<file path="config.mk">
export PLATFORM = asap7
export DESIGN_NAME = fifo_param
export DESIGN_NICKNAME = d
export VERILOG_FILES = /design/src/rtl/fifo_param.sv
export SDC_FILE = /design/constraint.sdc
export NUM_CORES = 1
export LEC_CHECK = 0
export ABC_CLOCK_PERIOD_IN_PS = 280
export BUFFER_PORTS_ARGS = -buffer_cell BUFx2_ASAP7_75t_R
export CORE_MARGIN = 1
export CORE_UTILIZATION = 50
export CORNER = TC
export CTS_CLUSTER_DIAMETER = 15
export DETAILED_ROUTE_END_ITERATION = 16
export PLACE_DENSITY_LB_ADDON = 0.2
export RECOVER_POWER = 25
export SLEW_MARGIN = 40
export SYNTH_ARGS = -nofsm -noshare
export SYNTH_HDL_FRONTEND = slang
export SYNTH_SLANG_ARGS = --single-unit
</file>
<file path="constraint.sdc">
# times in ps, capacitances in fF
create_clock -name clk -period 280 [get_ports clk]
set_input_delay 42 -clock clk [delete_from_list [all_inputs] [get_ports clk]]
set_output_delay 42 -clock clk [all_outputs]
set_load 10 [all_outputs]
</file>
<file path="src/rtl/fifo_param.sv">
// Parametrised synchronous FIFO with programmable almost-full/almost-empty
// thresholds, occupancy count, sticky error flag and optional FWFT read mode.
module fifo_param #(
  parameter int unsigned DATA_WIDTH = 10,
  parameter int unsigned ADDR_WIDTH = 3,
  parameter int unsigned FWFT       = 0
) (
  input  logic                  clk,
  input  logic                  reset,
  input  logic                  write_enable,
  input  logic                  read_enable,
  input  logic [DATA_WIDTH-1:0] data_in,
  input  logic [ADDR_WIDTH:0]   af_thresh,
  input  logic [ADDR_WIDTH:0]   ae_thresh,
  output logic [DATA_WIDTH-1:0] data_out,
  output logic                  valid,
  output logic                  full,
  output logic                  empty,
  output logic                  almost_full,
  output logic                  almost_empty,
  output logic                  error,
  output logic [ADDR_WIDTH:0]   count,
  output logic [ADDR_WIDTH-1:0] wr_ptr,
  output logic [ADDR_WIDTH-1:0] rd_ptr
);

  localparam int unsigned DEPTH = 2 ** ADDR_WIDTH;
  localparam logic [ADDR_WIDTH:0] DEPTH_CNT = (ADDR_WIDTH + 1)'(DEPTH);

  logic [DATA_WIDTH-1:0] mem [DEPTH];

  logic [ADDR_WIDTH-1:0] wr_ptr_q, wr_ptr_d;
  logic [ADDR_WIDTH-1:0] rd_ptr_q, rd_ptr_d;
  logic [ADDR_WIDTH:0]   count_q, count_d;
  logic                  error_q, error_d;
  logic                  wr_ok, rd_ok;

  // Status flags decoded from the registered count and live thresholds.
  always_comb begin
    full         = (count_q == DEPTH_CNT);
    empty        = (count_q == '0);
    almost_full  = !full && (count_q >= af_thresh);
    almost_empty = !empty && (count_q <= ae_thresh);
  end

  // Accept logic, pointer/count advance and sticky error detection.
  always_comb begin
    rd_ok    = read_enable && !empty;
    // A pop in the same cycle frees a slot, so a full FIFO still takes the write.
    wr_ok    = write_enable && (!full || rd_ok);
    wr_ptr_d = wr_ptr_q;
    rd_ptr_d = rd_ptr_q;
    count_d  = count_q;
    if (wr_ok) wr_ptr_d = wr_ptr_q + ADDR_WIDTH'(1);
    if (rd_ok) rd_ptr_d = rd_ptr_q + ADDR_WIDTH'(1);
    case ({wr_ok, rd_ok})
      2'b10:   count_d = count_q + (ADDR_WIDTH + 1)'(1);
      2'b01:   count_d = count_q - (ADDR_WIDTH + 1)'(1);
      default: count_d = count_q;
    endcase
    error_d = error_q | (write_enable && full && !rd_ok) | (read_enable && empty);
  end

  // Control state register.
  always_ff @(posedge clk or posedge reset) begin
    if (reset) begin
      wr_ptr_q <= '0;
      rd_ptr_q <= '0;
      count_q  <= '0;
      error_q  <= 1'b0;
    end else begin
      wr_ptr_q <= wr_ptr_d;
      rd_ptr_q <= rd_ptr_d;
      count_q  <= count_d;
      error_q  <= error_d;
    end
  end

  // Storage array; contents need no reset.
  always_ff @(posedge clk) begin
    if (wr_ok) mem[wr_ptr_q] <= data_in;
  end

  generate
    if (FWFT != 0) begin : g_fwft
      // Head word shown directly; forced to zero while empty so reset reads as 0.
      assign data_out = empty ? '0 : mem[rd_ptr_q];
      assign valid    = !empty;
    end else begin : g_std
      logic [DATA_WIDTH-1:0] dout_q;
      logic                  valid_q;

      // Registered read port: popped word appears one cycle after the pop.
      always_ff @(posedge clk or posedge reset) begin
        if (reset) begin
          dout_q  <= '0;
          valid_q <= 1'b0;
        end else begin
          valid_q <= rd_ok;
          if (rd_ok) dout_q <= mem[rd_ptr_q];
        end
      end

      assign data_out = dout_q;
      assign valid    = valid_q;
    end
  endgenerate

  assign error  = error_q;
  assign count  = count_q;
  assign wr_ptr = wr_ptr_q;
  assign rd_ptr = rd_ptr_q;

endmodule

</file>
==> results of run 1 <==
-- final timing paths --
check	start	slack, ps	cells after the start	end
max reg2reg	rd_ptr[0]	-30	5	data_out[8]
min	data_in[4]	6	2	mem[0][4]
max in group asynchronous	reset	202	5	wr_ptr[1]
max	count[0]	-56	6	almost_empty
min in group asynchronous	reset	12	4	data_out[0]
min reg2reg	error	56	1	error
-- state kept, by name, indices dropped and copies added, names as in the netlist --
signal / cells
data_out: 10
error: 1
valid: 1
wr_ptr: 3
rd_ptr: 3
count: 4
mem: 80
-- cell usage in the layout, fill, tap and decap left out, drive strengths merged, types with 6 or more instances in the layout --
cell       netlist  final
BUF             40    104
AO21            96     96
INV             87     87
DFFHQN          80     80
NAND2           54     54
NOR2            33     33
AND3            32     32
OA21            25     25
AND4            24     24
DFFASRHQN       22     22
TIEHI            1     22
OA211           17     17
OR4             14     14
AO32            11     11
AND2            10     10
OA31            10     10
OR3              6      6
OR2              6      6
-- cells by family (layout without fill, tap and decap cells) --
| kind of cell | after synthesis | in the layout | synth area share, % |
|---|---|---|---|
| buf+inv | 127 | 191 | 10.1 |
| other cells | 1 | 22 | 0.0580 |
| fa+ha+maj | 3 | 3 | 0.618 |
| xor+xnor | 4 | 4 | 0.850 |
| flops | 102 | 102 | 42.0 |
| compound gates | 169 | 169 | 24.0 |
| simple gates | 181 | 182 | 22.4 |
-- critical path, cell delays in order, from the launching register on --
cell	delay, ps
DFFASRHQNx1	65
BUFx3	25
OR2x2	23
MAJx2	28
MAJx2	27
AO32x1	32
BUFx6f	24
-- cells in the mapped netlist --
cell type	instances	area share [%]
AO21x1	88	10
INVx1	84	4.9
DFFHQNx1	80	31
NAND2x1	52	6.0
NOR2x1	33	3.8
AND3x1	32	3.7
BUFx2	29	2.8
OA21x2	25	3.4
AND4x1	23	3.1
DFFASRHQNx1	22	11
OA211x2	17	2.6
OR4x1	14	1.9
AO32x1	11	1.7
AND2x2	10	1.2
OA31x2	10	2.9
BUFx6f	9	1.7
AO21x2	8	1.1
OR2x2	6	0.70
OR3x1	6	0.70
XNOR2x2	4	0.85
AO22x1	3	0.52
INVx2	3	0.23
AO211x2	2	0.62
MAJx2	2	0.35
NAND2x2	2	0.39
NAND3x2	2	0.77
OAI21x1	2	0.31
AND4x2	1	0.15
AO221x1	1	0.19
AOI211x1	1	0.23
BUFx12f	1	0.35
BUFx3	1	0.12
FAx1	1	0.27
OAI22x1	1	0.19
TIEHIx1	1	0.058
-- power by group through the flow --
| stage | Clock [uW] | Sequential [uW] | Combinational (uW) |
|---|---|---|---|
| global route | 251 | 943 | 1480 |
| CTS | 241 | 928 | 1390 |
| detailed placement | 0 | 959 | 1310 |
| global placement | 0 | 956 | 1300 |
| floorplan | 0 | 932 | 1150 |
| finish | 239 | 930 | 1430 |
-- metal layers --
| metal | part of all wire (%) | track usage [%] |
|---|---|---|
| M2 | 42 | 22.6 |
| M3 | 48 | 18.2 |
| M4 | 7.8 | 2.60 |
| M5 | 2.5 | 2.31 |
| M6 | 0 | 0 |
| M7 | 0 | 0 |
-- what timing repair did --
action / 4_1_cts / 5_1_grt
setup buffers: 9 / 1
pin swaps: 4 / 8
hold buffers: 2 / 0
setup endpoints to repair: 43 / 76
resized for setup: 30 / 22
cloned: 0 / 1
endpoints found under the hold margin: 4 / 0
-- final cells by class --
cell class	instances	area (um^2)	share of cell area, %
clock buffers	16	1.69	1.95
inverters	87	4.01	4.62
multi-input cells	358	36.8	42.4
flip-flops and latches	102	31.7	36.5
well taps	90	2.62	3.02
tie cells	22	0.962	1.11
repair buffers	88	8.98	10.4
-- stage by stage --
step                setup slack (ps)  util [%]  hold WS [ps]  cell area [um^2]  power [uW]
CTS                            -58.4      57.4          5.66              85.5        2550
finish                         -55.8      58.3          6.44              86.8        2600
floorplan                      -33.0         -          50.2              76.5        2080
detailed placement             -10.7      55.0          55.6              82.0        2270
global route                   -67.0      58.3          3.30              86.8        2670
global placement               -7.62      54.9          55.4              81.7        2260
==> key figures, run 1 <==
Power and ir drop
  – Logic pwr share: 55.0%
  – Sw frac: 41.1%
  – Peak supply drop: 5670 uV
  – Clock Power Share: 9.2%
  – Seq pwr share: 35.8%
  – Pint: 1530 uW
  – P_sw: 1070 uW
  – Total leakage power: 0.0689 uW
  – Cell area power density: 29900 mW/mm^2

Die
  – Die Ht: 14.3 um
  – # rows: 45
  – Core ar.: 149 um^2
  – Die width: 14.3 um
  – I/O Pins: 48
  – Area of the die: 204 um^2
  – Initial Util: 50.7%

Worst setup path
  – Crit. End Element: primary output
  – Critical Path Start Type: register
  – CP Max Fanout: 3
  – CP required: 238 ps
  – Critical Path AT: 294 ps
  – WS Path Type: reg2out

Detailed routing
  – Post-route antenna net violation count: 0
  – Vias per cell: 7.14
  – M3 WL: 762 um
  – Initial DRC Count: 117
  – First-pass detailed-route iteration total: 4
  – Final wirelength: 1580 um
  – M4 WL: 123 um
  – M2 WL: 657 um
  – Post-route DRC: 0
  – Via count: 5445
  – Average wire per standard cell: 2.07 um

CTS
  – Reg clk slew, reported paths: 28 ps
  – Worst-skew pair later-pin latency: 68 ps
  – Total CTS buffers: 9
  – CTS tree: done
  – CTS sink cnt: 102
  – Clk root buf: BUFx4
  – Clock Tree Buf Depth: 2
  – H-tree level count: 3

Global routing
  – First-pass GRT wire length: 2450 um
  – Largest net degree at the start of global routing: 73
  – Total Routing Usage GR: 9.40%
  – GRT overflow: 0
  – Vias in the first global route: 4879

Timing
  – Worst-Margin Slew: 181 ps
  – Final WS setup: -55.8 ps
  – RSZ-0062 raised after global routing: true
  – Slew margin rel.: 43.4%
  – Fmax: 2980 MHz
  – Final Setup Violations: 17
  – Slew Limit Fails: 0
  – Fin Setup TNS: -413 ps
  – Final hold vios: 0
  – Tcrit/Tclk final: 120%
  – Clock period minus worst slack: 336 ps
  – Clock Skew: 5.16 ps

Placed design
  – Gpl congestion: 0.568
  – Placed cell count: 734
  – DP HPWL: 1090 um
  – # port buffers: 47

Synth
  – Yosys warns: 1
  – Syn_area_per_cell: 0.129 um^2
  – Seq/Total Area, Yosys: 42.0%
  – Post-synthesis cell area: 75.5 um^2
  – Synthesized flop and latch total: 102
  – Post-synthesis cell type count: 35
  – Mapped Cells: 587

Layout
  – # fillers: 787
  – Synthesis-to-finish area growth: 15.0%
  – Ratio of cells with drive above 1 in the final layout: 31.1%
  – Final Instance Count excl. Fillers: 763
  – Antenna cells: 0
  – Nets: 691

Min path
  – Hold WC Path Type: in2reg

Status
  – Failing checks: setup timing
  – Outcome: finished with violations

Job
  – Max_cap viols: 0
No activity file was read; power rests on OpenSTA's default activity.
==> inputs of run 2 (changes only) <==
--- a/config.mk
+++ b/config.mk
@@ -12,6 +12,7 @@
 export CORNER = TC
 export CTS_CLUSTER_DIAMETER = 15
 export DETAILED_ROUTE_END_ITERATION = 16
+export GPL_TIMING_DRIVEN = 0
 export PLACE_DENSITY_LB_ADDON = 0.2
 export RECOVER_POWER = 25
 export SLEW_MARGIN = 40
==> key figures, run 2 (synthesis gave the netlist of run 1 again) <==
Worst setup path
  – CP required: 238 ps
  – Crit. End Element: primary output
  – CP Max Fanout: 3
  – Reg2Reg Depth: 9
  – R2R setup slack: -55 ps
  – Reg2reg end: count[1]
  – Critical Path Start Type: register
  – Worst r2r src: count[0]
  – Critical Path AT: 299 ps
  – WS Path Type: reg2out

Layout
  – Ratio of cells with drive above 1 in the final layout: 34.2%
  – Antenna cells: 0
  – Nets: 728
  – Synthesis-to-finish area growth: 21.1%
  – Commonest non-fill, non-tap cell in the layout: AO21x1
  – Fin util: 61.3%
  – Commonest cells after routing, fill and taps aside: AO21x1, DFFHQNx1, INVx1, BUFx2, NAND2x1
  – Biggest register: mem
  – Largest register FFs: 80

Detailed routing
  – Final wirelength: 1780 um
  – First-pass detailed-route iteration total: 4
  – Via count: 5717
  – M2 WL: 679 um
  – Vias per cell: 7.15
  – Post-route DRC: 0
  – Average wire per standard cell: 2.23 um
  – M3 WL: 888 um
  – M4 WL: 176 um
  – Post-route antenna net violation count: 0
  – Initial DRC Count: 146

CTS
  – H-tree level count: 3
  – Clock Tree Buf Depth: 2
  – CTS tree: done
  – Worst-skew pair later-pin latency: 69 ps
  – Clk root buf: BUFx4
  – Total CTS buffers: 9
  – CTS sink cnt: 102
  – Reg clk slew, reported paths: 30 ps

Timing
  – Final Setup Violations: 88
  – Slew Limit Fails: 0
  – Tcrit/Tclk final: 122%
  – Slew margin rel.: 75.5%
  – Worst-Margin Slew: 78.2 ps
  – Fmax: 2940 MHz
  – Hold slack: -1.34 ps
  – Clock period minus worst slack: 341 ps
  – Final WS setup: -60.6 ps
  – RSZ-0062 raised after global routing: true
  – Clock Skew: 5.14 ps
  – Final hold vios: 6

Placed design
  – Worst slack, placed: -52.4 ps
  – # port buffers: 47
  – DP HPWL: 1170 um
  – Gpl congestion: 0.566

Global routing
  – GRT overflow: 0
  – Total Routing Usage GR: 10.2%
  – Largest net degree at the start of global routing: 17
  – Vias in the first global route: 5055
  – First-pass GRT wire length: 2620 um

Die
  – # rows: 45
  – Die width: 14.3 um
  – I/O Pins: 48
  – Area of the die: 204 um^2
  – Initial Util: 50.7%
  – Die Ht: 14.3 um
  – Core ar.: 149 um^2

Status
  – Failing checks: hold timing, setup timing
  – Outcome: finished with violations

Power and ir drop
  – Total leakage power: 0.0766 uW
  – Peak supply drop: 6880 uV
  – Cell area power density: 30400 mW/mm^2

Min path
  – Hold WC Path Type: in2async

Job
  – Max_cap viols: 0
## run 2: how the worst max path moves through the flow
stage            startpoint            to  slack [ps]  depth (start not counted)
2_1_floorplan      count[0]      count[1]         -33                          8
3_3_place_gp   write_enable      count[1]         -51                          8
3_5_place_dp   write_enable      count[1]         -52                          8
4_1_cts            count[0]  almost_empty         -59                          6
5_1_grt            count[0]  almost_empty         -68                          6
6_report           count[0]  almost_empty         -61                          6
## run 2: critical path, stage by stage, from the launching register on
cell         delay [ps]
DFFASRHQNx1          66
BUFx6f               24
OR2x2                24
MAJx2                29
MAJx2                28
AO32x1               33
BUFx6f               24
## run 2: cell type report
class                   count  area, um^2
clock buffers              14        2.32
clock inverters             2       0.146
plain buffers              39        4.71
well taps                  90        2.62
tie cells                  22       0.962
multi-input cells         359        36.6
repair buffers             85        8.30
fillers                   802        57.6
inverters                  87        4.01
flip-flops and latches    102        31.7
## run 2: repair_timing
item,in CTS,in global routing
cloned,0,9
hold endpoints to repair,6,0
setup buffers,10,18
gates resized for setup,45,44
setup endpoints to repair,12,98
pin swaps,10,15
hold buffers,1,0
## run 2: power by group
| group | leakage, uW | switching, uW | internal [uW] |
|---|---|---|---|
| sequential | 0.0223 | 129 | 793 |
| combinational | 0.0510 | 836 | 699 |
| clock | 0.00341 | 148 | 168 |
## run 2: stage by stage
| stage | power [uW] | std cells | hold WS, ps | instance area (um^2) | TNS, ps |
|---|---|---|---|---|---|
| 2_1_floorplan | 2080 | 608 | 50.2 | 76.5 | -55.0 |
| 3_3_place_gp | 2270 | 745 | 55.9 | 82.6 | -87.8 |
| 3_5_place_dp | 2290 | 747 | 57.0 | 82.9 | -94.0 |
| 4_1_cts | 2660 | 773 | 0.990 | 87.4 | -1173 |
| 5_1_grt | 2850 | 800 | -1.68 | 91.3 | -3074 |
| 6_report | 2770 | 800 | -1.34 | 91.3 | -2524 |
## run 2: routing by layer
| metal | vias up | GRT usage (%) | part of all wire, % |
|---|---|---|---|
| M7 | - | 0 | 0 |
| M6 | 0 | 0 | 0 |
| M5 | 0 | 2.25 | 2.0 |
| M4 | 46 | 2.60 | 9.9 |
| M3 | 363 | 20.8 | 50 |
| M2 | 3115 | 23.7 | 38 |
| M1 | 2193 | - | - |
==> inputs of run 3 (changes only) <==
--- a/config.mk
+++ b/config.mk
@@ -7,6 +7,7 @@
 export LEC_CHECK = 0
 export ABC_CLOCK_PERIOD_IN_PS = 280
 export BUFFER_PORTS_ARGS = -buffer_cell BUFx2_ASAP7_75t_R
+export CORE_ASPECT_RATIO = 2
 export CORE_MARGIN = 1
 export CORE_UTILIZATION = 50
 export CORNER = TC
==> key figures, run 3 (synthesis gave the netlist of run 1 again) <==
CTS
  – H-tree level count: 3
  – Total CTS buffers: 9
  – Clk root buf: BUFx4
  – CTS sink cnt: 102
  – Reg clk slew, reported paths: 31 ps
  – Clock Tree Buf Depth: 2
  – CTS tree: done
  – Worst-skew pair later-pin latency: 68 ps

Layout
  – Final Instance Count excl. Fillers: 828
  – Multi-input combinational cell area: 37.0 um^2
  – Nets: 718
  – Ratio of cells with drive above 1 in the final layout: 33.1%
  – # fillers: 825
  – Commonest non-fill, non-tap cell in the layout: AO21x1
  – Antenna cells: 0
  – Fin util: 61.2%
  – Synthesis-to-finish area growth: 21.1%
  – Commonest cells after routing, fill and taps aside: AO21x1, INVx1, DFFHQNx1, BUFx2, NAND2x1
  – Largest register FFs: 80
  – Storage element area: 31.7 um^2
  – Biggest register: mem

Detailed routing
  – Vias per cell: 6.70
  – M4 WL: 152 um
  – M3 WL: 876 um
  – Initial DRC Count: 156
  – Average wire per standard cell: 2.08 um
  – Final wirelength: 1720 um
  – Post-route antenna net violation count: 0
  – Via count: 5545
  – First-pass detailed-route iteration total: 4
  – M2 WL: 647 um
  – Post-route DRC: 0

Timing
  – Fin Setup TNS: -769 ps
  – Clock Skew: 5.15 ps
  – Worst-Margin Slew: 204 ps
  – Slew Limit Fails: 0
  – Final hold vios: 0
  – Slew margin rel.: 36.3%
  – Clock period minus worst slack: 341 ps
  – Tcrit/Tclk final: 122%
  – Final Setup Violations: 62
  – RSZ-0062 raised after global routing: true
  – Final WS setup: -60.7 ps
  – Fmax: 2940 MHz

Die
  – Die Ht: 19.4 um
  – Die width: 10.7 um
  – Initial Util: 50.5%
  – Area of the die: 207 um^2
  – # rows: 64
  – Core ar.: 149 um^2
  – I/O Pins: 48

Placed design
  – Placed cell count: 783
  – DP HPWL: 1160 um
  – # port buffers: 47
  – Worst slack, placed: -54.6 ps
  – Gpl congestion: 0.563

Worst setup path
  – Critical-path cell with the highest stage delay: DFFASRHQNx1
  – Reg2Reg Depth: 8
  – Worst r2r src: count[2]
  – Crit. End Element: primary output
  – R2R setup slack: -49 ps
  – Critical Path AT: 299 ps
  – Reg2reg end: count[1]
  – Critical Path Start Type: register
  – CP required: 238 ps
  – WS Path Type: reg2out
  – Critical path cell sequence: BUFx6f > OR2x2 > MAJx2 > MAJx2 > AO32x1 > BUFx6f
  – CP Max Fanout: 4
  – Peak per-stage delay on the critical path: 65 ps

Min path
  – Hold Path Depth: 2
  – Hold WC Path Type: in2reg
  – Min-delay src: data_in[6]
  – Hold endpoint: mem[0][6]

Power and ir drop
  – Peak supply drop: 7780 uV
  – Final total power: 2760 uW
  – Total leakage power: 0.0748 uW
  – Cell area power density: 30200 mW/mm^2

Global routing
  – Vias in the first global route: 4896
  – GRT overflow: 0
  – Largest net degree at the start of global routing: 23
  – First-pass GRT wire length: 2550 um
  – Total Routing Usage GR: 9.90%

Status
  – Failing checks: setup timing
  – Outcome: finished with violations

Job
  – Max_cap viols: 0
[run 3: critical path: cells and delay by family, from the launching register on]
| family | cells | cell delay, ps |
|---|---|---|
| compound gates | 1 | 34 |
| flops | 1 | 65 |
| simple gates | 1 | 23 |
| fa+ha+maj | 2 | 60 |
| buf+inv | 2 | 48 |
[run 3: worst max path at each step]
stage / end / cells past startpoint / start
after floorplan: count[1] / 8 / count[0]
after global placement: count[1] / 8 / write_enable
after detailed placement: count[1] / 8 / write_enable
after CTS: almost_empty / 6 / count[0]
after global routing: almost_empty / 6 / count[0]
final: almost_empty / 6 / count[0]
[run 3: cell type report]
class / count / area share (%)
buffer: 39 / 4.93
tap: 128 / 4.08
tie: 22 / 1.05
multi-input combinational: 361 / 40.5
clock inverter: 3 / 0.303
clock buffer: 13 / 2.66
inverter: 87 / 4.32
timing repair buffer: 73 / 7.45
sequential: 102 / 34.7
[run 3: power by group]
| group | switching, uW | leakage, uW | total, uW | internal (uW) |
|---|---|---|---|---|
| clock network | 154 | 0.00386 | 339 | 185 |
| registers | 128 | 0.0223 | 921 | 793 |
| logic | 831 | 0.0487 | 1500 | 670 |
[run 3: repair_timing]
item                       CTS  global route
cloned                       0             9
setup endpoints to repair    9            80
pin swaps                    7            24
hold endpoints to repair    22             0
hold buffers                 1             0
gates resized for setup     25            43
setup buffers                9            11
[run 3: per-layer routing]
layer / share of wire (%) / track usage [%] / vias up
M1: - / - / 2176
M2: 38 / 23.3 / 3002
M3: 51 / 20.1 / 322
M4: 8.8 / 1.95 / 45
M5: 2.5 / 2.72 / 0
M6: 0 / 0 / 0
M7: 0 / 0 / -
[run 3: through the flow]
step / instance area (um^2) / hold slack (ps)
after floorplan: 76.5 / 50.2
after global placement: 83.7 / 56.1
after detailed placement: 83.7 / 56.1
after CTS: 87.7 / 4.10
after global routing: 91.4 / 3.75
final: 91.4 / 5.75
